This run uses the ASAP7 PDK with modified .lib files. The gates' delay, capacitance and power values were changed, so the results differ from those of the original ASAP7. The other PDK files (.lef, .gds, wire RC) are unchanged.

===== src/rtl/alu_pkg.sv =====
// alu_pkg: shared types and defaults for the pipelined multi-slice ALU.
//   alu_op_e   - 3-bit opcode carried with each operand beat
//   s1_ctrl_t  - the control portion of the stage-1 payload (opcode and
//                accumulator clear); the operands are added by alu_pipe
//                so that the full payload follows the DW parameter
//   DEF_WIDTH / DEF_N_ALU - default slice width and slice count
package alu_pkg;

  localparam int DEF_WIDTH = 4;
  localparam int DEF_N_ALU = 4;

  typedef enum logic [2:0] {
    ADD  = 3'b000,
    SUB  = 3'b001,
    AND  = 3'b010,
    OR   = 3'b011,
    XOR  = 3'b100,
    SHL1 = 3'b101,
    SHR1 = 3'b110,
    ACC  = 3'b111
  } alu_op_e;

  typedef struct packed {
    alu_op_e op;
    logic    acc_clr;
  } s1_ctrl_t;

endpackage


===== src/rtl/alu_pipe_slice.sv =====
// alu_slice: one WIDTH-bit adder/logic slice of the ripple chain.
//   a, b  in  WIDTH  slice operands
//   cin   in  1      carry from the next-lower slice
//   op    in  3      opcode (ADD/SUB/ACC add, AND/OR/XOR logic)
//   y     out WIDTH  slice result (0 for the shift opcodes)
//   cout  out 1      carry into the next-higher slice
module alu_slice
  import alu_pkg::*;
#(
  parameter int WIDTH = DEF_WIDTH
) (
  input  logic [WIDTH-1:0] a,
  input  logic [WIDTH-1:0] b,
  input  logic             cin,
  input  alu_op_e          op,
  output logic [WIDTH-1:0] y,
  output logic             cout
);

  logic [WIDTH-1:0] b_eff;
  logic [WIDTH-1:0] sum;

  // SUB is a + ~b + 1; the +1 enters as carry-in of slice 0.
  assign b_eff        = (op == SUB) ? ~b : b;
  assign {cout, sum}  = {1'b0, a} + {1'b0, b_eff} + {{WIDTH{1'b0}}, cin};

  always_comb begin
    unique case (op)
      ADD, SUB, ACC: y = sum;
      AND:           y = a & b;
      OR:            y = a | b;
      XOR:           y = a ^ b;
      default:       y = '0;
    endcase
  end

endmodule


===== src/rtl/alu_pipe.sv =====
// alu_pipe: 2-stage valid/ready ALU over N_ALU chained WIDTH-bit slices.
//   clk, arst              clock; synchronous active-high reset
//   in_valid/in_ready      operand handshake (a, b, select, acc_clr)
//   out_valid/out_ready    result handshake (out, carry_out, compare flags)
//   a_greater/a_equal/a_less  unsigned compare of the beat's a vs b
// Stage 1 captures the beat; stage 2 computes and registers the result and
// updates the running accumulator.
module alu_pipe
  import alu_pkg::*;
#(
  parameter int WIDTH = DEF_WIDTH,
  parameter int N_ALU = DEF_N_ALU,
  localparam int DW   = WIDTH * N_ALU
) (
  input  logic          clk,
  input  logic          arst,
  input  logic          in_valid,
  output logic          in_ready,
  input  logic [DW-1:0] a,
  input  logic [DW-1:0] b,
  input  logic [2:0]    select,
  input  logic          acc_clr,
  output logic          out_valid,
  input  logic          out_ready,
  output logic [DW-1:0] out,
  output logic          carry_out,
  output logic          a_greater,
  output logic          a_equal,
  output logic          a_less
);

  typedef struct packed {
    logic [DW-1:0] a;
    logic [DW-1:0] b;
    s1_ctrl_t      ctrl;
  } s1_payload_t;

  logic          s1_valid_q, s1_valid_d;
  s1_payload_t   s1_q, s1_d;
  logic          s2_valid_q, s2_valid_d;
  logic [DW-1:0] out_q, out_d;
  logic          carry_q, carry_d;
  logic [2:0]    flags_q, flags_d;   // {greater, equal, less}
  logic [DW-1:0] acc_q, acc_d;

  logic s2_adv, s1_adv, in_fire;

  assign s2_adv   = !s2_valid_q || out_ready;
  assign s1_adv   = s1_valid_q && s2_adv;
  assign in_ready = !arst && (!s1_valid_q || s2_adv);
  assign in_fire  = in_valid && in_ready;

  // Ripple chain. ACC reuses it as acc_base + a, so the operands are muxed.
  logic          is_acc;
  logic [DW-1:0] acc_base, chain_x, chain_y, chain_res;
  logic [N_ALU:0] chain_c;
  alu_op_e       slice_op;

  assign is_acc     = (s1_q.ctrl.op == ACC);
  // A clear travelling with the beat zeroes acc before that beat's own add.
  assign acc_base   = s1_q.ctrl.acc_clr ? '0 : acc_q;
  assign chain_x    = is_acc ? acc_base : s1_q.a;
  assign chain_y    = is_acc ? s1_q.a   : s1_q.b;
  assign slice_op   = is_acc ? ADD      : s1_q.ctrl.op;
  assign chain_c[0] = (s1_q.ctrl.op == SUB);

  for (genvar gi = 0; gi < N_ALU; gi++) begin : g_slice
    alu_slice #(.WIDTH(WIDTH)) u_slice (
      .a    (chain_x[gi*WIDTH +: WIDTH]),
      .b    (chain_y[gi*WIDTH +: WIDTH]),
      .cin  (chain_c[gi]),
      .op   (slice_op),
      .y    (chain_res[gi*WIDTH +: WIDTH]),
      .cout (chain_c[gi+1])
    );
  end

  always_comb begin
    // NOTE: every variable gets a hold/default value first so no path
    // through this block leaves it unassigned and infers a latch.
    s1_valid_d = s1_valid_q;
    s1_d       = s1_q;
    s2_valid_d = s2_valid_q;
    out_d      = out_q;
    carry_d    = carry_q;
    flags_d    = flags_q;
    acc_d      = acc_q;

    if (in_fire) begin
      s1_valid_d       = 1'b1;
      s1_d.a           = a;
      s1_d.b           = b;
      s1_d.ctrl.op     = alu_op_e'(select);
      s1_d.ctrl.acc_clr = acc_clr;
    end else if (s1_adv) begin
      s1_valid_d = 1'b0;
    end

    if (s2_adv) s2_valid_d = s1_valid_q;

    // Outputs only change when a beat moves into S2, so a stalled
    // result stays stable.
    if (s1_adv) begin
      flags_d = {s1_q.a > s1_q.b, s1_q.a == s1_q.b, s1_q.a < s1_q.b};
      unique case (s1_q.ctrl.op)
        ADD, ACC: begin out_d = chain_res; carry_d = chain_c[N_ALU];  end
        SUB:      begin out_d = chain_res; carry_d = ~chain_c[N_ALU]; end
        SHL1:     begin out_d = {s1_q.a[DW-2:0], 1'b0}; carry_d = s1_q.a[DW-1]; end
        SHR1:     begin out_d = {1'b0, s1_q.a[DW-1:1]}; carry_d = s1_q.a[0]; end
        default:  begin out_d = chain_res; carry_d = 1'b0; end
      endcase
      if (is_acc)                 acc_d = chain_res;
      else if (s1_q.ctrl.acc_clr) acc_d = '0;
    end
  end

  // NOTE: sequential state uses non-blocking assignments so every flop
  // samples its _d value from before the edge, independent of block order.
  always_ff @(posedge clk) begin
    if (arst) begin
      s1_valid_q <= 1'b0;
      s1_q       <= '0;
      s2_valid_q <= 1'b0;
      out_q      <= '0;
      carry_q    <= 1'b0;
      flags_q    <= '0;
      acc_q      <= '0;
    end else begin
      s1_valid_q <= s1_valid_d;
      s1_q       <= s1_d;
      s2_valid_q <= s2_valid_d;
      out_q      <= out_d;
      carry_q    <= carry_d;
      flags_q    <= flags_d;
      acc_q      <= acc_d;
    end
  end

  assign out_valid = s2_valid_q;
  assign out       = out_q;
  assign carry_out = carry_q;
  assign a_greater = flags_q[2];
  assign a_equal   = flags_q[1];
  assign a_less    = flags_q[0];

endmodule


===== config.mk =====
export PLATFORM = asap7
export DESIGN_NAME = alu_pipe
export DESIGN_NICKNAME = d
export VERILOG_FILES = /design/src/rtl/alu_pkg.sv /design/src/rtl/alu_pipe_slice.sv /design/src/rtl/alu_pipe.sv
export SDC_FILE = /design/constraint.sdc
export NUM_CORES = 1
export LEC_CHECK = 0
export ABC_AREA = 1
export ABC_CLOCK_PERIOD_IN_PS = 1537
export BC_NLDM_LIB_FILES = /design/modified/asap7sc7p5t_AO_RVT_FF_nldm_211120.lib /design/modified/asap7sc7p5t_INVBUF_RVT_FF_nldm_220122.lib /design/modified/asap7sc7p5t_OA_RVT_FF_nldm_211120.lib /design/modified/asap7sc7p5t_SIMPLE_RVT_FF_nldm_211120.lib /design/modified/asap7sc7p5t_SEQ_RVT_FF_nldm_220123.lib
export BUFFER_PORTS_ARGS = -buffer_cell BUFx4_ASAP7_75t_R
export CAP_MARGIN = 5
export CORE_UTILIZATION = 50
export CORNER = BC
export CTS_CLUSTER_SIZE = 40
export DETAILED_ROUTE_END_ITERATION = 8
export MAX_ROUTING_LAYER = M5
export PLACE_DENSITY = 0.7
export REMOVE_ABC_BUFFERS = 1
export SYNTH_ARGS = -nofsm -noshare
export SYNTH_HDL_FRONTEND = slang
export SYNTH_HIERARCHICAL = 1
export SYNTH_MINIMUM_KEEP_SIZE = 0
export SYNTH_SLANG_ARGS = --single-unit
export TNS_END_PERCENT = 50

===== constraint.sdc =====
# times in ps, capacitances in fF
create_clock -name clk -period 1537 [get_ports clk]
set_clock_uncertainty 15 [all_clocks]
set_input_delay 76.85 -clock clk [delete_from_list [all_inputs] [get_ports clk]]
set_output_delay 76.85 -clock clk [all_outputs]
set_load 2 [all_outputs]

===== asap7_excerpts/config.mk =====
# Excerpt of asap7/config.mk
# The design's config.mk overrides what is set with ?=.
export DONT_USE_CELLS          = *x1p*_ASAP7* *xp*_ASAP7*
export DONT_USE_CELLS          += SDF* ICG*
export IO_PLACER_H             ?= M4
export IO_PLACER_V             ?= M5
export MIN_ROUTING_LAYER       ?= M2
export MIN_CLK_ROUTING_LAYER   ?= M4
export MAX_ROUTING_LAYER       ?= M7

===== asap7_excerpts/tech.lef =====
# Excerpt of asap7/lef/asap7_tech_1x_201209.lef
LAYER M2
  TYPE ROUTING ;
  DIRECTION HORIZONTAL ;
  WIDTH 0.018 ;
  PITCH 0.045 0.036 ;
END M2
LAYER M3
  TYPE ROUTING ;
  DIRECTION VERTICAL ;
  PITCH 0.036 ;
  WIDTH 0.018 ;
END M3
LAYER M4
  TYPE ROUTING ;
  DIRECTION HORIZONTAL ;
  PITCH 0.048 ;
  WIDTH 0.024 ;
END M4
LAYER M5
  TYPE ROUTING ;
  DIRECTION VERTICAL ;
  PITCH 0.048 ;
  WIDTH 0.024 ;
END M5
LAYER M6
  TYPE ROUTING ;
  DIRECTION HORIZONTAL ;
  PITCH 0.064 ;
  WIDTH 0.032 ;
END M6
LAYER M7
  TYPE ROUTING ;
  DIRECTION VERTICAL ;
  PITCH 0.064 ;
  WIDTH 0.032 ;
  TYPE ROUTING ;
  DIRECTION VERTICAL ;
END M7
# Excerpt of asap7/lef/asap7sc7p5t_28_R_1x_220121a.lef
SITE asap7sc7p5t
  CLASS CORE ;
  SIZE 0.054 BY 0.270 ;
END asap7sc7p5t

===== asap7_excerpts/setRC.tcl =====
# Excerpt of asap7/setRC.tcl
# kohm/um and fF/um, for estimates until the routed wires are extracted.
set_layer_rc -layer M2 -resistance 4.62311E-02 -capacitance 1.84542E-01
set_layer_rc -layer M3 -resistance 3.63251E-02 -capacitance 1.53955E-01
set_layer_rc -layer M4 -resistance 2.03083E-02 -capacitance 1.89434E-01
set_layer_rc -layer M5 -resistance 1.93005E-02 -capacitance 1.71593E-01
set_layer_rc -layer M6 -resistance 1.18619E-02 -capacitance 1.76146E-01
set_layer_rc -layer M7 -resistance 1.25311E-02 -capacitance 1.47030E-01
set_wire_rc -signal -resistance 3.23151E-02 -capacitance 1.73323E-01
set_wire_rc -clock -resistance 5.13971E-02 -capacitance 1.44549E-01

===== asap7_excerpts/modified/cells.lib =====
/* modified .lib: these are not the original PDK's values */
/* Excerpt of the modified library that the flow read. Cells: for some kinds of gate, the type with
   the most total area after synthesis (run 1). It also covers part of the worst setup path after
   synthesis (run 1). Some of that path's arcs have their delay table, with only the index points
   near the path's slews and loads. Where several tables fit an arc's edges, the slowest sets its
   delay; tables that set no delay on this path are left out. Further tables are examples, with
   their first few index points only. All files have the units and conditions of the first.
   Everything else is left out. */
/* /design/modified/asap7sc7p5t_AO_RVT_FF_nldm_211120.lib (modified) */
library (asap7sc7p5t_AO_RVT_FF_nldm_211120) {
  delay_model : table_lookup;
  capacitive_load_unit (1,ff);
  leakage_power_unit : "1pW";
  time_unit : "1ps";
  voltage_unit : "1V";
  nom_voltage : 0.77;
  lu_table_template (delay_template_7x7_x1) {
    variable_1 : input_net_transition;
    variable_2 : total_output_net_capacitance;
  }
  power_lut_template (power_template_7x7_x1) {
    variable_1 : input_transition_time;
    variable_2 : total_output_net_capacitance;
  }
  cell (AO21x1_ASAP7_75t_R) {
    area : 0.08748;
    leakage_power () {
      value : 130.404;
    }
    pin (Y) {
      direction : output;
      function : "(A1 * A2) + (B)";
      max_capacitance : 46.08;
      internal_power () {
        related_pin : "B";
        when : "(!A1 * !A2)";
        rise_power (power_template_7x7_x1) {
          index_1 ("5, 10, 20");
          index_2 ("0.72, 1.44");
          values ( \
            "0.125809, 0.131727", \
            "0.119768, 0.124638", \
            "0.116231, 0.120646" \
          );
        }
      }
    }
    pin (A1) {
      direction : input;
      capacitance : 0.886611;
    }
    pin (A2) {
      direction : input;
      capacitance : 0.906867;
    }
    pin (B) {
      direction : input;
      capacitance : 0.907282;
    }
  }
  cell (AOI21x1_ASAP7_75t_R) {
    area : 0.11664;
    pin (Y) {
      direction : output;
      function : "(!A1 * !B) + (!A2 * !B)";
      max_capacitance : 23.04;
      timing () {
        related_pin : "A1";
        timing_sense : negative_unate;
        timing_type : combinational;
        cell_fall (delay_template_7x7_x1) {
          index_1 ("40, 80");
          index_2 ("0.72, 1.44, 2.88");
          values ( \
            "20.1555, 24.7553, 32.4492", \
            "25.2228, 31.1717, 41.0095" \
          );
        }
      }
    }
    pin (A1) {
      direction : input;
      capacitance : 1.7729;
    }
    pin (A2) {
      direction : input;
      capacitance : 1.55837;
    }
    pin (B) {
      direction : input;
      capacitance : 1.77552;
    }
  }
}
/* /design/modified/asap7sc7p5t_INVBUF_RVT_FF_nldm_220122.lib (modified) */
library (asap7sc7p5t_INVBUF_RVT_FF_nldm_211120) {
  lu_table_template (delay_template_7x7_x1) {
    variable_1 : input_net_transition;
    variable_2 : total_output_net_capacitance;
  }
  cell (BUFx2_ASAP7_75t_R) {
    area : 0.0729;
    leakage_power () {
      value : 146.124;
    }
    pin (Y) {
      direction : output;
      function : "A";
      max_capacitance : 92.16;
      timing () {
        related_pin : "A";
        timing_sense : positive_unate;
        timing_type : combinational;
        cell_fall (delay_template_7x7_x1) {
          index_1 ("20, 40, 80");
          index_2 ("5.76, 11.52");
          values ( \
            "43.9863, 56.5401", \
            "53.1101, 65.8289", \
            "65.6909, 78.7618" \
          );
        }
      }
    }
    pin (A) {
      direction : input;
      capacitance : 0.836711;
    }
  }
  cell (INVx1_ASAP7_75t_R) {
    area : 0.04374;
    leakage_power () {
      value : 46.315;
    }
    pin (Y) {
      direction : output;
      function : "!A";
      max_capacitance : 46.08;
      timing () {
        related_pin : "A";
        timing_sense : negative_unate;
        timing_type : combinational;
        cell_rise (delay_template_7x7_x1) {
          index_1 ("5, 10, 20, 40, 80");
          index_2 ("0.72, 1.44, 2.88");
          values ( \
            "8.44282, 11.6531, 17.9393", \
            "10.8454, 14.3868, 20.6446", \
            "14.2456, 18.9495, 26.3619", \
            "18.9955, 25.2334, 35.1627", \
            "25.5314, 34.0959, 47.332" \
          );
        }
      }
    }
    pin (A) {
      direction : input;
      capacitance : 0.711065;
    }
  }
}
/* /design/modified/asap7sc7p5t_OA_RVT_FF_nldm_211120.lib (modified) */
library (asap7sc7p5t_OA_RVT_FF_nldm_211120) {
  lu_table_template (delay_template_7x7_x1) {
    variable_1 : input_net_transition;
    variable_2 : total_output_net_capacitance;
  }
  cell (OA21x2_ASAP7_75t_R) {
    area : 0.10206;
    leakage_power () {
      value : 260.465;
    }
    pin (Y) {
      direction : output;
      function : "(A1 * B) + (A2 * B)";
      max_capacitance : 92.16;
    }
    pin (A1) {
      direction : input;
      capacitance : 0.686376;
    }
    pin (A2) {
      direction : input;
      capacitance : 0.719824;
    }
    pin (B) {
      direction : input;
      capacitance : 0.706316;
    }
  }
  cell (OAI21x1_ASAP7_75t_R) {
    area : 0.11664;
    pin (Y) {
      direction : output;
      function : "(!A1 * !A2) + (!B)";
      max_capacitance : 46.08;
      timing () {
        related_pin : "A2";
        timing_sense : negative_unate;
        timing_type : combinational;
        cell_rise (delay_template_7x7_x1) {
          index_1 ("10, 20, 40");
          index_2 ("1.44, 2.88");
          values ( \
            "20.7609, 27.9585", \
            "24.8277, 32.6091", \
            "30.8968, 39.9126" \
          );
        }
      }
    }
    pin (A1) {
      direction : input;
      capacitance : 1.37552;
    }
    pin (A2) {
      direction : input;
      capacitance : 1.1976;
    }
    pin (B) {
      direction : input;
      capacitance : 1.53057;
    }
  }
}
/* /design/modified/asap7sc7p5t_SIMPLE_RVT_FF_nldm_211120.lib (modified) */
library (asap7sc7p5t_SIMPLE_RVT_FF_nldm_250407) {
  lu_table_template (delay_template_7x7) {
    variable_1 : input_net_transition;
    variable_2 : total_output_net_capacitance;
  }
  power_lut_template (power_template_7x7) {
    variable_1 : input_transition_time;
    variable_2 : total_output_net_capacitance;
  }
  cell (AND3x1_ASAP7_75t_R) {
    area : 0.08748;
    cell_leakage_power : 115.423;
    leakage_power () {
      value : 115.423;
    }
    pin (Y) {
      direction : output;
      function : "(A * B * C)";
      max_capacitance : 46.08;
      timing () {
        related_pin : "A";
        timing_sense : positive_unate;
        timing_type : combinational;
        cell_rise (delay_template_7x7) {
          index_1 ("5, 10, 20");
          index_2 ("0.72, 1.44");
          values ( \
            "20.2033, 23.4869", \
            "21.814, 25.0793", \
            "25.0067, 28.2891" \
          );
        }
      }
    }
    pin (A) {
      direction : input;
      capacitance : 0.908118;
    }
    pin (B) {
      direction : input;
      capacitance : 0.851301;
    }
    pin (C) {
      direction : input;
      capacitance : 0.89713;
    }
  }
  cell (FAx1_ASAP7_75t_R) {
    area : 0.20412;
    cell_leakage_power : 199.239;
    leakage_power () {
      value : 199.239;
    }
    pin (CON) {
      direction : output;
      function : "(!A * !B) + (!A * !CI) + (!B * !CI)";
      max_capacitance : 46.08;
      timing () {
        related_pin : "B";
        timing_sense : negative_unate;
        timing_type : combinational;
        when : "(A * !CI)";
        cell_fall (delay_template_7x7) {
          index_1 ("40, 80");
          index_2 ("2.88, 5.76");
          values ( \
            "53.4645, 73.5814", \
            "68.0294, 93.0262" \
          );
        }
      }
    }
    pin (SN) {
      direction : output;
      function : "(A * B * !CI) + (A * !B * CI) + (!A * B * CI) + (!A * !B * !CI)";
      max_capacitance : 46.08;
    }
    pin (A) {
      direction : input;
      capacitance : 2.3702;
    }
    pin (B) {
      direction : input;
      capacitance : 2.6007;
    }
    pin (CI) {
      direction : input;
      capacitance : 1.9155;
    }
  }
  cell (NAND2x1_ASAP7_75t_R) {
    area : 0.08748;
    cell_leakage_power : 82.5158;
    leakage_power () {
      value : 82.5158;
    }
    pin (Y) {
      direction : output;
      function : "(!A) + (!B)";
      max_capacitance : 46.08;
      timing () {
        related_pin : "A";
        timing_sense : negative_unate;
        timing_type : combinational;
        cell_rise (delay_template_7x7) {
          index_1 ("40, 80");
          index_2 ("0.72, 1.44, 2.88");
          values ( \
            "25.7283, 30.5333, 38.8123", \
            "35.2983, 41.6008, 52.5051" \
          );
        }
      }
    }
    pin (A) {
      direction : input;
      capacitance : 1.24083;
    }
    pin (B) {
      direction : input;
      capacitance : 1.24263;
    }
  }
  cell (NOR2x1_ASAP7_75t_R) {
    area : 0.08748;
    cell_leakage_power : 58.7173;
    leakage_power () {
      value : 58.7173;
    }
    pin (Y) {
      direction : output;
      function : "(!A * !B)";
      max_capacitance : 46.08;
      timing () {
        related_pin : "A";
        timing_sense : negative_unate;
        timing_type : combinational;
        cell_fall (delay_template_7x7) {
          index_1 ("40, 80");
          index_2 ("0.72, 1.44");
          values ( \
            "15.8022, 19.2292", \
            "20.5906, 24.9931" \
          );
        }
      }
      internal_power () {
        related_pin : "B";
        rise_power (power_template_7x7) {
          index_1 ("5, 10");
          index_2 ("0.72, 1.44, 2.88");
          values ( \
            "0.65271, 0.667794, 0.679926", \
            "0.635939, 0.648449, 0.664934" \
          );
        }
      }
    }
    pin (A) {
      direction : input;
      capacitance : 1.44896;
    }
    pin (B) {
      direction : input;
      capacitance : 1.46857;
    }
  }
  cell (OR2x2_ASAP7_75t_R) {
    area : 0.08748;
    cell_leakage_power : 120.683;
    leakage_power () {
      value : 120.683;
    }
    pin (Y) {
      direction : output;
      function : "(A) + (B)";
      max_capacitance : 92.16;
      timing () {
        related_pin : "A";
        timing_sense : positive_unate;
        timing_type : combinational;
        cell_rise (delay_template_7x7) {
          index_1 ("80, 160, 320");
          index_2 ("1.44, 2.88, 5.76");
          values ( \
            "31.6115, 34.3869, 39.0672", \
            "39.7763, 42.7945, 47.6616", \
            "50.4039, 53.8368, 59.116" \
          );
        }
      }
    }
    pin (A) {
      direction : input;
      capacitance : 0.775061;
    }
    pin (B) {
      direction : input;
      capacitance : 0.772257;
    }
  }
  cell (XOR2x2_ASAP7_75t_R) {
    area : 0.16038;
    cell_leakage_power : 205.036;
    leakage_power () {
      value : 205.036;
    }
    pin (Y) {
      direction : output;
      function : "(A * !B) + (!A * B)";
      max_capacitance : 92.16;
      timing () {
        related_pin : "A";
        timing_sense : non_unate;
        timing_type : combinational;
        cell_rise (delay_template_7x7) {
          index_1 ("20, 40");
          index_2 ("1.44, 2.88");
          values ( \
            "52.905, 57.9608", \
            "60.2661, 65.2819" \
          );
        }
      }
    }
    pin (A) {
      direction : input;
      capacitance : 1.39416;
    }
    pin (B) {
      direction : input;
      capacitance : 1.51444;
    }
  }
}
/* /design/modified/asap7sc7p5t_SEQ_RVT_FF_nldm_220123.lib (modified) */
library (asap7sc7p5t_SEQ_RVT_FF_nldm_220123) {
  lu_table_template (delay_template_7x7) {
    variable_1 : input_net_transition;
    variable_2 : total_output_net_capacitance;
  }
  power_lut_template (passive_power_template_7x1) {
    variable_1 : input_transition_time;
  }
  cell (DFFHQNx1_ASAP7_75t_R) {
    area : 0.2916;
    leakage_power () {
      value : 200.428;
    }
    pin (QN) {
      direction : output;
      function : "IQN";
      max_capacitance : 46.08;
      timing () {
        related_pin : "CLK";
        timing_sense : non_unate;
        timing_type : rising_edge;
        cell_rise (delay_template_7x7) {
          index_1 ("5, 10, 20");
          index_2 ("1.44, 2.88, 5.76");
          values ( \
            "63.4174, 72.7313, 88.3206", \
            "66.039, 75.3635, 90.9879", \
            "70.4947, 79.8069, 95.3988" \
          );
        }
      }
    }
    pin (CLK) {
      direction : input;
      capacitance : 0.579431;
      internal_power () {
        when : "(!D * !QN)";
        fall_power (passive_power_template_7x1) {
          index_1 ("5, 10, 20");
          values ( \
            "0.817531, 0.810932, 0.805058" \
          );
        }
      }
    }
    pin (D) {
      direction : input;
      capacitance : 0.689698;
    }
    ff (IQN,IQNN) {
      clocked_on : "CLK";
      next_state : "!D";
    }
  }
}

(results with the modified .lib)
### Word level (Yosys, flattened, before mapping)

Cells that the tools add are included.

| storage, ports and cells | value |
|---|---|
| output and inout bits | 22 |
| register bits | 74 |
| input port bits | 40 |
| logic and storage cells | 77 |

| operators by class | value |
|---|---|
| magnitude comparators | 2 |
| multiplexer cells | 17 |
| equality and inequality tests | 10 |
| reduce and logical (&&, ||, !) cells | 13 |
| bitwise logic cells | 17 |
| $add $sub $neg | 8 |

Operator list:

| operator | count |
|---|---|
| 2-to-1 mux 16 bit | 4 |
| case mux 4 bit (4 select lines) | 4 |
| case mux 16 bit (2 select lines) | 1 |
| adder 4 x 4 -> 5 bit | 4 |
| adder 5 x 1 -> 5 bit | 4 |
| bitwise AND 4 bit | 4 |
| equality test 16 bit | 1 |
| > comparator 16 bit | 1 |
| < comparator 16 bit | 1 |
| 2-to-1 mux 4 bit | 4 |
| inverter 4 bit | 4 |
| bitwise OR 4 bit | 4 |
| XOR 4 bit | 4 |
| equality test 3 bit, second input constant | 5 |
| equality test 3 x 1 -> 1 bit, second input constant | 2 |
| equality test 3 x 2 -> 1 bit, second input constant | 2 |
| logical NOT 3 bit | 2 |
| case mux 1 bit (4 select lines) | 1 |
| logical AND 1 bit | 3 |
| logical NOT 1 bit | 3 |
| 2-to-1 mux 3 bit | 1 |
| OR reduction 3 bit | 1 |
| logical OR 1 bit | 2 |
| 2-to-1 mux 1 bit | 2 |
| other kinds (3) | 3 |

### Logic depth before layout (Yosys ltp)

Gate-level depths: netlist (run 1).

| logic depth | value |
|---|---|
| depth in word-level cells | 11 |
| mapped depth | 37 |
| depth with buffers taken out | 34 |

### Modules after synthesis

Netlist (run 1), hierarchy kept.

By module, submodules not included:

| module | cells an instance | area an instance (sq um) | instances | seq. area each (sq um) |
|---|---|---|---|---|
| alu_pipe | 558 | 64.677 | 1 | 21.578 |
| alu_slice (g_slice[0].u_slice ...) | 62 | 6.313 | 2 | 0.000 |
| alu_slice (g_slice[2].u_slice ...) | 61 | 6.299 | 2 | 0.000 |

### Worst setup path before layout (run 1)

No wires, ideal clock.

| timing path | value |
|---|---|
| path kind | register to register |
| start | reg s1_q[1] (netlist name) |
| end | reg acc_q[15] |
| period minus slack after synthesis | 1516.5 ps |
| setup time | 19.8 ps |
| stages on the path, launching flop included | 37 |
| arrival | 1481.8 ps |
| buffers on the path | 3 |
| slack | 20.5 ps |
| data required time | 1502.2 ps |
| path through | DFFHQNx1 > BUFx6f > NOR2x1 > BUFx2 > BUFx2 > NOR2x1 > OR2x2 > NOR2x2 > XOR2x2 > FAx1 > NAND2x1 > AOI21x1 > OAI21x1 > FAx1 > INVx1 > FAx1 > NAND2x1 > AOI21x1 > OAI21x1 > FAx1 > INVx1 > FAx1 > NAND2x1 > AOI21x1 > OAI21x1 > FAx1 > INVx1 > FAx1 > NAND2x1 > AOI21x1 > OAI21x1 > FAx1 > NOR2x1 > OR3x1 > INVx1 > OA211x2 > AOI211x1 |

| between the ends | value |
|---|---|
| word-level cells in the longest chain between the ends | 11 |
| elaborated cells between the ends (all ways) | 33 |
| classes of those cells | add/sub: 8; eq/ne: 7; mux: 9; bitwise: 7; reduce/logical: 2 |

Ends and longest elaborated chain:

| element | line | source |
|---|---|---|
| from (decl) | alu_pipe.sv:39 | `s1_payload_t s1_q, s1_d;` |
| from (signal assigned) | alu_pipe.sv:122 | `s1_q <= '0;` |
| from (signal assigned) | alu_pipe.sv:130 | `s1_q <= s1_d;` |
| equality test 3 bit | alu_pipe.sv:59 | `assign is_acc = (s1_q.ctrl.op == ACC);` |
| 2-to-1 mux 3 bit | alu_pipe.sv:64 | `assign slice_op = is_acc ? ADD : s1_q.ctrl.op;` |
| named net slice_op[1] | alu_pipe.sv:57 | `alu_op_e slice_op;` |
| equality test 3 x 1 -> 1 bit | alu_pipe_slice.sv:24 | `assign b_eff = (op == SUB) ? ~b : b;` |
| 2-to-1 mux 4 bit | alu_pipe_slice.sv:24 |  |
| adder 4 x 4 -> 5 bit | alu_pipe_slice.sv:25 | `assign {cout, sum} = {1'b0, a} + {1'b0, b_eff} + {{WIDTH{1'b0}}, cin};` |
| adder 5 x 1 -> 5 bit | alu_pipe_slice.sv:25 |  |
| named net chain_c[1] | alu_pipe.sv:56 | `logic [N_ALU:0] chain_c;` |
| adder 5 x 1 -> 5 bit | alu_pipe_slice.sv:25 |  |
| named net chain_c[2] | alu_pipe.sv:56 |  |
| adder 5 x 1 -> 5 bit | alu_pipe_slice.sv:25 |  |
| named net chain_c[3] | alu_pipe.sv:56 |  |
| adder 5 x 1 -> 5 bit | alu_pipe_slice.sv:25 |  |
| case mux 4 bit (4 select lines) | alu_pipe_slice.sv:28 | `unique case (op)` |
| named net chain_res[15] | alu_pipe.sv:55 | `logic [DW-1:0] acc_base, chain_x, chain_y, chain_res;` |
| 2-to-1 mux 16 bit | alu_pipe.sv:112 | `if (is_acc) acc_d = chain_res;` |
| to (signal assigned) | alu_pipe.sv:127 | `acc_q <= '0;` |
| to (signal assigned) | alu_pipe.sv:135 | `acc_q <= acc_d;` |
| to (decl) | alu_pipe.sv:44 | `logic [DW-1:0] acc_q, acc_d;` |

The timed path passes the listed nets, and every way through them passes these cells.
A chain may end at the register's enable or synchronous reset.

### Worst setup path in the final report (run 1)

| timing path | value |
|---|---|
| start | reg s1_q[2] (netlist name) |
| end | reg acc_q[15] |

| between the ends | value |
|---|---|
| elaborated cells between the ends (all ways) | 33 |
| classes of those cells | add/sub: 8; eq/ne: 7; mux: 9; bitwise: 7; reduce/logical: 2 |

RTL lines:

| element | line | source |
|---|---|---|
| equality test 3 bit | alu_pipe.sv:59 |  |
| 2-to-1 mux 16 bit | alu_pipe.sv:62 | `assign chain_x = is_acc ? acc_base : s1_q.a;` |
| named net chain_x[0] | alu_pipe.sv:55 |  |
| adder 4 x 4 -> 5 bit | alu_pipe_slice.sv:25 |  |
| adder 5 x 1 -> 5 bit | alu_pipe_slice.sv:25 |  |
| named net chain_c[1] | alu_pipe.sv:56 |  |
| adder 5 x 1 -> 5 bit | alu_pipe_slice.sv:25 |  |
| named net chain_c[2] | alu_pipe.sv:56 |  |
| adder 5 x 1 -> 5 bit | alu_pipe_slice.sv:25 |  |
| named net chain_c[3] | alu_pipe.sv:56 |  |
| adder 5 x 1 -> 5 bit | alu_pipe_slice.sv:25 |  |
| case mux 4 bit (4 select lines) | alu_pipe_slice.sv:28 |  |
| named net chain_res[15] | alu_pipe.sv:55 |  |
| 2-to-1 mux 16 bit | alu_pipe.sv:112 |  |

The timed path passes the listed nets, and every way through them passes these cells.

### The excerpt's cells in the synthesized netlist (run 1)

Cells by type:

| cell | count | area of all instances (sq um) |
|---|---|---|
| DFFHQNx1 | 74 | 21.578 |
| NOR2x1 | 102 | 8.923 |
| AO21x1 | 93 | 8.136 |
| AND3x1 | 78 | 6.823 |
| NAND2x1 | 59 | 5.161 |
| INVx1 | 109 | 4.768 |
| OA21x2 | 38 | 3.878 |
| FAx1 | 12 | 2.449 |
| OAI21x1 | 14 | 1.633 |
| BUFx2 | 22 | 1.604 |
| XOR2x2 | 10 | 1.604 |
| AOI21x1 | 10 | 1.166 |
| OR2x2 | 8 | 0.700 |
| other types (28) | 175 | 21.476 |
| total | 804 | 89.900 |

### Cell delays on the worst setup path before layout (run 1)

No wires, ideal clock.

| launch | value |
|---|---|
| path kind | register to register |
| clock arrival at the launching flip-flop | 0.0 ps |

Arc by arc:

| cell | pins | edges | input transition (ps) | fanout | output load (fF) | arc delay (ps) | output arrival (ps) |
|---|---|---|---|---|---|---|---|
| DFFHQNx1 | CLK -> QN | rise -> rise | 0.0 | 1 | 1.93 | 64.0 | 64.0 |
| BUFx6f | A -> Y | rise -> rise | 34.7 | 8 | 8.28 | 38.0 | 102.0 |
| NOR2x1 | B -> Y | rise -> fall | 22.6 | 2 | 1.61 | 14.1 | 116.1 |
| BUFx2 | A -> Y | fall -> fall | 29.7 | 10 | 8.66 | 54.8 | 170.9 |
| BUFx2 | A -> Y | fall -> fall | 44.9 | 10 | 9.64 | 63.3 | 234.1 |
| NOR2x1 | B -> Y | fall -> rise | 49.9 | 18 | 27.06 | 100.4 | 334.5 |
| OR2x2 | A -> Y | rise -> rise | 181.7 | 2 | 4.87 | 47.7 | 382.2 |
| NOR2x2 | B -> Y | rise -> fall | 23.1 | 4 | 5.65 | 18.5 | 400.7 |
| XOR2x2 | A -> Y | fall -> rise | 33.0 | 1 | 1.91 | 59.4 | 460.1 |
| FAx1 | CI -> CON | rise -> fall | 21.1 | 3 | 3.36 | 45.6 | 505.6 |
| NAND2x1 | A -> Y | fall -> rise | 77.6 | 1 | 1.75 | 43.3 | 548.9 |
| AOI21x1 | A1 -> Y | rise -> fall | 47.5 | 1 | 1.20 | 24.3 | 573.2 |
| [13 not listed] | -- | -- | -- | -- | -- | -- | -- |
| FAx1 | CI -> CON | rise -> fall | 48.1 | 1 | 0.71 | 34.3 | 1090.0 |
| INVx1 | A -> Y | fall -> rise | 45.9 | 1 | 2.60 | 34.9 | 1124.9 |
| FAx1 | B -> CON | rise -> fall | 43.1 | 3 | 3.36 | 58.0 | 1182.9 |
| NAND2x1 | A -> Y | fall -> rise | 78.3 | 1 | 1.75 | 43.4 | 1226.4 |
| AOI21x1 | A1 -> Y | rise -> fall | 47.7 | 1 | 1.20 | 24.4 | 1250.7 |
| OAI21x1 | A2 -> Y | fall -> rise | 31.9 | 1 | 2.60 | 35.3 | 1286.0 |
| FAx1 | B -> SN | rise -> rise | 55.2 | 1 | 1.40 | 76.6 | 1362.6 |
| NOR2x1 | A -> Y | rise -> fall | 71.6 | 1 | 0.83 | 20.2 | 1382.8 |
| OR3x1 | B -> Y | fall -> fall | 22.8 | 2 | 1.53 | 28.4 | 1411.2 |
| INVx1 | A -> Y | fall -> rise | 14.0 | 1 | 0.60 | 11.5 | 1422.7 |
| OA211x2 | A1 -> Y | rise -> rise | 13.1 | 1 | 1.37 | 41.7 | 1464.3 |
| AOI211x1 | B -> Y | rise -> fall | 20.6 | 1 | 0.69 | 17.4 | 1481.8 |

| end of the path | value |
|---|---|
| arrival | 1481.8 ps |
| data required time | 1502.2 ps |
| slack | 20.5 ps |

(results with the modified .lib)
==> flow_summary.toml, run 1 <==
[die]
die_y_um = 15.4
start_util = 0.509
die_area_um2 = 237
rows = 49
die_w_um = 15.4
io_pins = 62
coreArea_um2 = 176

[yosys]
ys_types = 41
syn_avg_cell_area_um2 = 0.112
synth_seq_cells = 74
synthTopCellsByCount = "INVx1 (109), NOR2x1 (102), AO21x1 (93)"
ys.flop_type = "DFFHQNx1"
synthCells = 804
synth_xor_area_frac = 0.0217
synth_comb_area_leader = "simple AND/OR/NAND/NOR gates"
ys_seq_area_frac = 0.240
synth-simple-area-share = 0.340
yosysMostFrequentCell = "INVx1"
synth_top_area_share = 0.240
syn-cell-area_um2 = 89.9
ys_warn_count = 36
synthAdderAreaFrac = 0.0331
synth_top_area_cell = "DFFHQNx1"
ys_async_sr_fraction = 0
ys_top_cells_by_area = "DFFHQNx1 (24%), NOR2x1 (9.9%), AO21x1 (9.0%), AND3x1 (7.6%), NAND2x1 (5.7%)"
synth-compound-area-share = 0.260

[global_routing]
grt_pass1_vias = 6674
grt_pass1_wl_um = 3250
grt_max_degree = 49
overflow = 0
groute.usage.overall = 0.136

[cells_and_area]
final_core_util = 0.571
nNetsFinal = 939
antenna_cells = 0
syn2layout_area_growth_pct = 12.1
drive_gt1_frac = 0.302
design_area_um2 = 101

[drt]
routed_wl_um = 2030
dr_total_vias = 7083
ant_nets = 0
dr.pass1.iters = 4
drt-initial-drc-count = 133
wl_m3_um = 1010
drc_errors = 0
m4_wirelength_um = 155
wl_per_cell_um = 2.05
wirelength_m2_um = 801
avgViaCountPerCell = 7.16

[timing]
hold_viol_final = 0
period_minus_slack_ps = 1438
tns_ps = 0
drv_slew = 0
finalSetupViolCount = 0
hold_ws_ps = 16.3
rsz0062_at_grt = "no"
max_freq_mhz = 695
relSlewSlack = 0.319
worst_pin_slew_ps = 218
finalCritPeriodShare = 0.936

[power_and_ir_drop]
p_leak_uw = 0.0999
pwr-share-seq = 0.370
comb_power_share = 0.418
ir_worst_vdd_mv = 0.648
intPower_uw = 158
sw_frac_of_total = 0.375
p_clk_frac = 0.212
total_power_uw = 253
switchingPower_uw = 95.0
p_per_area_mw_per_mm2 = 2510

[worst_setup_path]
cp.buffers_inverters = 5
crit_arrival_ps = 1505
slowest_delay_ps = 122
cp_max_fo = 16
start_kind = "flop"
critical_path.top_delay_family = "adder cells"
required_ps = 1605
endpoint_kind = "flop"
cp_common_cell = "FAx1"
worstSetupPathType = "reg2reg"
crit_slowest_cell = "DFFHQNx1"

[placed_design]
dp.final_hpwl_um = 1450
place_area_um2 = 96.5
gp_congestion = 0.661
port_buffers = 61

[clock_tree]
cts_tree = "done"
clock_latency_ps = 100
cts_buffers = 9
h-tree-depth = 3
clockBufferDepth = 2
cts.clk_slew.worst_paths_ps = 35
post-cts-setup-buffers = 0
cts_sinks = 74
clock-root-buffer = "BUFx4"

[status]
outcome = "finished, final reports clean"

[run]
cap_violations = 0

[worst_hold_path]
hold_class = "in2reg"
-- cell families after synthesis --
group	after synthesis
adder cells (fa/ha/maj)	16
AND/OR/NAND/NOR	324
flip-flops	74
buffers and inverters	163
AO/OA/AOI/OAI	215
XOR/XNOR	12
-- path summary, 6_finish.rpt --
kind	startpoint	end	slack [ps]	depth (start not counted)
setup / recovery	s1_q[2]	acc_q[15]	99	33
hold / removal	out_ready	out_valid	16	3
setup reg to reg	s1_q[2]	acc_q[15]	99	33
hold reg to reg	carry_out	carry_out	68	1
-- worst reg2reg max path: cells and delay by family, from the launching register on --
family | cells | stage delay [ps]
AOI/OAI and AO/OA | 11 | 336
adders and majority gates | 8 | 428
buffers and inverters | 5 | 184
DFF | 1 | 122
and+or+nand+nor | 9 | 336
-- area by class of cell --
cell class	instances	area [µm²]
well taps	98	2.86
clock inverters	2	0.117
multi-input cells	567	58.9
inverters	126	6.04
fillers	994	75.7
flip-flops and latches	74	21.6
clock buffers	13	1.39
repair buffers	109	9.89
-- power groups by stage --
stage | Combinational (µW) | Sequential (µW) | Clock [µW]
after floorplan | 87.2 | 96.3 | 0
after global placement | 102 | 96.5 | 0
after detailed placement | 103 | 96.6 | 0
after CTS | 105 | 93.7 | 54.1
after global routing | 110 | 94.1 | 56.2
final | 106 | 93.7 | 53.7
-- metrics by stage --
stage | cells | setup slack, ps
after floorplan | 767 | -20.2
after detailed placement | 937 | 108
after global placement | 937 | 120
final | 989 | 99.0
after global routing | 989 | 43.5
after CTS | 988 | 101
-- state kept, by name (all words and copies together), names as in the netlist --
signal / count
acc_q: 16
carry_out: 1
flags_q: 3
out: 16
out_valid: 1
s1_q: 36
s1_valid_q: 1
-- placed cells by master, fill, tap and decap left out, types with 14 or more instances in the layout --
master,n
OA21x2,38
DFFHQNx1,74
OA211x2,16
NAND2x1,59
AND2x2,34
AO21x1,93
NOR3x1,18
INVx1,108
AND3x1,78
OAI21x1,14
BUFx4,70
AOI211x1,17
NOR2x1,102
BUFx2,37
-- metal layers --
metal,track usage,vias up,part of all wire
M4,0.0163,60,0.077
M7,-,-,0
M2,0.243,3828,0.40
M5,0.0281,0,0.028
M3,0.218,385,0.50
M6,-,0,0
M1,-,2810,-
-- what timing repair did --
item                       in CTS  in global routing
hold endpoints to repair       36                  1
hold buffers                   36                  1
setup endpoints to repair       0                  0
resized for setup               0                  0
Note: power is estimated with default switching activity, not from simulation.
==> inputs of run 2 (changes only) <==
--- a/config.mk
+++ b/config.mk
@@ -10,12 +10,13 @@
 export BC_NLDM_LIB_FILES = /design/modified/asap7sc7p5t_AO_RVT_FF_nldm_211120.lib /design/modified/asap7sc7p5t_INVBUF_RVT_FF_nldm_220122.lib /design/modified/asap7sc7p5t_OA_RVT_FF_nldm_211120.lib /design/modified/asap7sc7p5t_SIMPLE_RVT_FF_nldm_211120.lib /design/modified/asap7sc7p5t_SEQ_RVT_FF_nldm_220123.lib
 export BUFFER_PORTS_ARGS = -buffer_cell BUFx4_ASAP7_75t_R
 export CAP_MARGIN = 5
-export CORE_UTILIZATION = 50
+export CORE_UTILIZATION = 55
 export CORNER = BC
 export CTS_CLUSTER_SIZE = 40
 export DETAILED_ROUTE_END_ITERATION = 8
 export MAX_ROUTING_LAYER = M5
-export PLACE_DENSITY = 0.7
+export PLACE_DENSITY = 0.76
+export RECOVER_POWER = 25
 export REMOVE_ABC_BUFFERS = 1
 export SYNTH_ARGS = -nofsm -noshare
 export SYNTH_HDL_FRONTEND = slang
(results with the modified .lib)
==> run 2 against run 1 <==
  * Combinational power is essentially flat
  * Utilization grew 4.8 points
  * First-iteration DRC count grew 35%
  * Final area shrank 0.62%
  * Non-clock buffer count shrank 3
  * Hold slack lost 11 ps
  * Setup slack lost 38 ps
  * Clock-buffer cell count shrank 4
  * Final cell count shrank 0.71%
  * Sequential cell count is the same
  * Critical path depth is the same
  * Critical path type unchanged
==> flow_summary.toml, run 2 (synthesis gave the netlist of run 1 again) <==
[status]
outcome = "finished, final reports clean"

[cells_and_area]
nNetsFinal = 936
regMostFlops = "s1_q"
design_area_um2 = 100
seqCellArea_um2 = 21.6
antenna_cells = 0
largest_reg_flops = 36
syn2layout_area_growth_pct = 11.4
layout_common_cells = "INVx1 (112), NOR2x1 (102), AO21x1 (93)"
drive_gt1_frac = 0.295
mostFrequentLayoutCell = "INVx1"
nFillCells = 888
multi_input_area_um2 = 58.9

[worst_setup_path]
critPathLaunch = "s1_q[2]"
required_ps = 1603
start_kind = "flop"
endpoint_kind = "flop"
cp_max_fo = 25
crit_arrival_ps = 1542
crit_slowest_cell = "DFFHQNx1"
worstSetupPathType = "reg2reg"
cp_common_cell = "FAx1"
slowest_delay_ps = 122
r2r_start = "s1_q[2]"

[timing]
max_freq_mhz = 677
relSlewSlack = 0.0528
finalCritPeriodShare = 0.960
worst_pin_slew_ps = 303
finalSetupViolCount = 0
drv_slew = 0
hold_viol_final = 0
period_minus_slack_ps = 1476
rsz0062_at_grt = "no"
fin_ws_ps = 60.9

[die]
die_y_um = 14.8
die_w_um = 14.8
rows = 47
coreArea_um2 = 162
die_area_um2 = 219
io_pins = 62
start_util = 0.556

[drt]
routed_wl_um = 2030
drt-initial-drc-count = 179
dr_total_vias = 7224
dr.pass1.iters = 4
drc_errors = 0
avgViaCountPerCell = 7.36
ant_nets = 0
wl_per_cell_um = 2.07

[power_and_ir_drop]
p_leak_uw = 0.0990
ir_worst_vdd_mv = 0.587
p_per_area_mw_per_mm2 = 2460

[placed_design]
dp_slack_ps = 78.6
place_area_um2 = 96.2
gp_congestion = 0.687
port_buffers = 61
dp.final_hpwl_um = 1460

[global_routing]
grt_pass1_wl_um = 3240
grt_pass1_vias = 6689
groute.usage.overall = 0.152
grt_max_degree = 48
overflow = 0

[clock_tree]
cts_sinks = 74
cts_tree = "done"
h-tree-depth = 3
cts_buffers = 9
clockBufferDepth = 2
ctsResizeCount = 0
clock-root-buffer = "BUFx4"
cts.clk_slew.worst_paths_ps = 33
clock_latency_ps = 100

[run]
cap_violations = 0

[worst_hold_path]
hold_class = "in2reg"
hold_start = "in_valid"
## run 2: changes by cell type in the layout (fill, tap and decap cells not counted), sizes merged
| cell | previous run | this run |
|---|---|---|
| BUF | 122 | 115 |
| INV | 128 | 132 |
## run 2: path summary, 6_finish.rpt
path | to | slack (ps) | cells after the start
max reg2reg | acc_q[15] | 61 | 33
max | acc_q[15] | 61 | 33
min reg2reg | carry_out | 66 | 1
min | s1_valid_q | 5 | 2
## run 2: worst max-delay path: cells and delay by family (launching register included)
kind,cells,cell delay (ps)
fa+ha+maj,7,375
simple gates,9,349
compound gates,11,332
buf+inv,6,255
flops,1,122
## run 2: metal layers
layer  track usage  vias to the layer above  wire (µm)
M7               -                        -          0
M6               -                        0          0
M5          0.0234                        0         47
M4          0.0236                       52        195
M3           0.243                      448       1020
M2           0.275                     3919        766
M1               -                     2805          -
## run 2: area by class of cell
cell class | instances | area share
clock buffers | 9 | 0.00918
clock inverters | 6 | 0.00350
inverters | 126 | 0.0602
multi-input cells | 567 | 0.588
flip-flops and latches | 74 | 0.216
well taps | 94 | 0.0274
repair buffers | 106 | 0.0961
## run 2: stage by stage
| step | hold slack [ps] | power (µW) | instances | util | setup TNS, ps |
|---|---|---|---|---|---|
| 2_1_floorplan | 53.2 | 184 | 767 | - | -20.2 |
| 3_3_place_gp | 62.3 | 198 | 931 | 0.595 | 0 |
| 3_5_place_dp | 61.7 | 200 | 931 | 0.595 | 0 |
| 4_1_cts | 2.83 | 246 | 982 | 0.619 | 0 |
| 5_1_grt | 0.181 | 253 | 982 | 0.619 | 0 |
| 6_report | 5.33 | 246 | 982 | 0.619 | 0 |
## run 2: repair_timing
action,4_1_cts,5_1_grt
hold buffers,36,0
setup buffers,0,0
hold endpoints to repair,36,0
## run 2: power breakdown
part,switching [µW],internal (µW),total [µW]
Sequential,5.01,88.7,93.7
Clock,28.7,17.8,46.4
Combinational,61.2,44.9,106
==> inputs of run 3 (changes only) <==
--- a/config.mk
+++ b/config.mk
@@ -6,16 +6,16 @@
 export NUM_CORES = 1
 export LEC_CHECK = 0
 export ABC_AREA = 1
-export ABC_CLOCK_PERIOD_IN_PS = 1537
+export ABC_CLOCK_PERIOD_IN_PS = 1480
 export BC_NLDM_LIB_FILES = /design/modified/asap7sc7p5t_AO_RVT_FF_nldm_211120.lib /design/modified/asap7sc7p5t_INVBUF_RVT_FF_nldm_220122.lib /design/modified/asap7sc7p5t_OA_RVT_FF_nldm_211120.lib /design/modified/asap7sc7p5t_SIMPLE_RVT_FF_nldm_211120.lib /design/modified/asap7sc7p5t_SEQ_RVT_FF_nldm_220123.lib
 export BUFFER_PORTS_ARGS = -buffer_cell BUFx4_ASAP7_75t_R
 export CAP_MARGIN = 5
-export CORE_UTILIZATION = 55
+export CORE_UTILIZATION = 60
 export CORNER = BC
 export CTS_CLUSTER_SIZE = 40
 export DETAILED_ROUTE_END_ITERATION = 8
 export MAX_ROUTING_LAYER = M5
-export PLACE_DENSITY = 0.76
+export PLACE_DENSITY = 0.79
 export RECOVER_POWER = 25
 export REMOVE_ABC_BUFFERS = 1
 export SYNTH_ARGS = -nofsm -noshare
==> constraint.sdc (replaced) <==
# times in ps, capacitances in fF
create_clock -name clk -period 1480 [get_ports clk]
set_clock_uncertainty 15 [all_clocks]
set_input_delay 74 -clock clk [delete_from_list [all_inputs] [get_ports clk]]
set_output_delay 74 -clock clk [all_outputs]
set_load 2 [all_outputs]
(results with the modified .lib)
==> run 3 against run 2 <==
  * Non-clock buffer count rose by 4
  * Die area fell by 7.2%
  * Final cell count rose by 0.10%
  * Sequential cell count did not move
  * Critical path depth rose by 1
  * Total power rose by 8.2%
  * Final area rose by 0.63%
  * Combinational power rose by 4%
  * Register-to-register slack got worse by 14 ps
  * Clock power rose by 27%
  * Critical path type unchanged
  * Critical endpoint unchanged
  * Largest power group unchanged
==> flow_summary.toml, run 3 (synthesis gave the netlist of run 1 again) <==
[clock_tree]
cts_tree = "done"
clockBufferDepth = 2
clock_latency_ps = 101
cts_buffers = 9
post-cts-setup-buffers = 0
cts.clk_slew.worst_paths_ps = 36
h-tree-depth = 3
clock-root-buffer = "BUFx4"
cts_sinks = 74

[cells_and_area]
seqCellArea_um2 = 21.6
syn2layout_area_growth_pct = 12.1
multi_input_area_um2 = 58.9
nFillCells = 766
mostFrequentLayoutCell = "INVx1"
largest_reg_flops = 36
drive_gt1_frac = 0.303
nNetsFinal = 940
layout_common_cells = "INVx1 (109), NOR2x1 (102), AO21x1 (93)"
regMostFlops = "s1_q"
final_core_util = 0.679
antenna_cells = 0

[timing]
finalCritPeriodShare = 0.969
period_minus_slack_ps = 1434
finalSetupViolCount = 0
tns_ps = 0
max_freq_mhz = 698
hold_viol_final = 0
hold_ws_ps = 11.5
drv_slew = 0
relSlewSlack = 0.196
rsz0062_at_grt = "no"
worst_pin_slew_ps = 257

[global_routing]
grt_pass1_wl_um = 3140
grt_pass1_vias = 6685
groute.usage.overall = 0.159
overflow = 0
grt_max_degree = 38

[worst_hold_path]
hold_class = "in2reg"
hold_start = "out_ready"

[die]
die_w_um = 14.2
start_util = 0.606
coreArea_um2 = 148
io_pins = 62
die_area_um2 = 203
die_y_um = 14.2
rows = 45

[worst_setup_path]
r2r_start = "s1_q[2]"
slowest_delay_ps = 112
crit_arrival_ps = 1499
cp-endpoint = "acc_q[15]"
r2r_end = "acc_q[15]"
regToRegSetupSlack_ps = 46
required_ps = 1546
start_kind = "flop"
endpoint_kind = "flop"
crit_slowest_cell = "DFFHQNx2"
reg2regPathDepth = 34
cp_common_cell = "FAx1"
critPathLaunch = "s1_q[2]"
cp_max_fo = 10
worstSetupPathType = "reg2reg"

[run]
cap_violations = 0

[drt]
dr_total_vias = 7105
drc_errors = 0
avgViaCountPerCell = 7.23
drt-initial-drc-count = 116
dr.pass1.iters = 4
wl_per_cell_um = 2.00
routed_wl_um = 1970
ant_nets = 0

[power_and_ir_drop]
p_per_area_mw_per_mm2 = 2640
ir_worst_vdd_mv = 0.669
p_leak_uw = 0.100
total_power_uw = 266

[placed_design]
gp_congestion = 0.664
port_buffers = 61
dp.final_hpwl_um = 1430

[status]
outcome = "finished, final reports clean"
==> run 3: worst max-delay path, delay by kind of cell (launching register included) <==
kind / cells / cell delay [ps]
fa+ha+maj: 8 / 427
simple gates: 11 / 370
compound gates: 10 / 304
buf+inv: 4 / 121
flops: 1 / 112
xor+xnor: 1 / 57
==> run 3: per-stage QoR <==
step           cell area, µm²  setup slack (ps)  cells
2_1_floorplan            86.5             -77.2    767
3_3_place_gp             96.4              64.4    930
3_5_place_dp             96.4              42.4    930
4_1_cts                   101              30.5    983
5_1_grt                   101              1.34    983
6_report                  101              46.5    983
==> run 3: cell type report <==
cell class,count,share of cell area
Clock buffer,14,0.0149
Clock inverter,2,0.00159
Inverter,126,0.0598
Multi-Input combinational cell,567,0.584
Sequential cell,74,0.214
Tap cell,90,0.0261
Timing Repair Buffer,110,0.0989
==> run 3: metal layers <==
metal	vias up	global-route usage	wire length [µm]
M1	2811	-	-
M3	466	0.260	1010
M7	-	-	0
M4	44	0.0220	202
M2	3784	0.280	709
M6	0	-	0
M5	0	0.0291	47
==> run 3: worst min path at each step <==
| stage | to | slack (ps) | cells past startpoint |
|---|---|---|---|
| finish | out_valid | 12 | 3 |
| global route | out_valid | 9 | 3 |
| CTS | out_valid | 10 | 3 |
| detailed placement | carry_out | 63 | 1 |
| global placement | out[0] | 63 | 2 |
| floorplan | flags_q[2] | 50 | 1 |
==> run 3: repair_timing <==
item | 4_1_cts | 5_1_grt
resized for setup | 0 | 1
hold endpoints to repair | 37 | 0
setup endpoints to repair | 0 | 1
hold buffers | 37 | 0
==> run 3: power by group <==
part	leakage [µW]	internal, µW	switching [µW]	total, µW
sequential	0.0160	92.2	5.01	97.2
clock	0.00206	26.8	32.2	59.0
combinational	0.0822	46.7	63.3	110
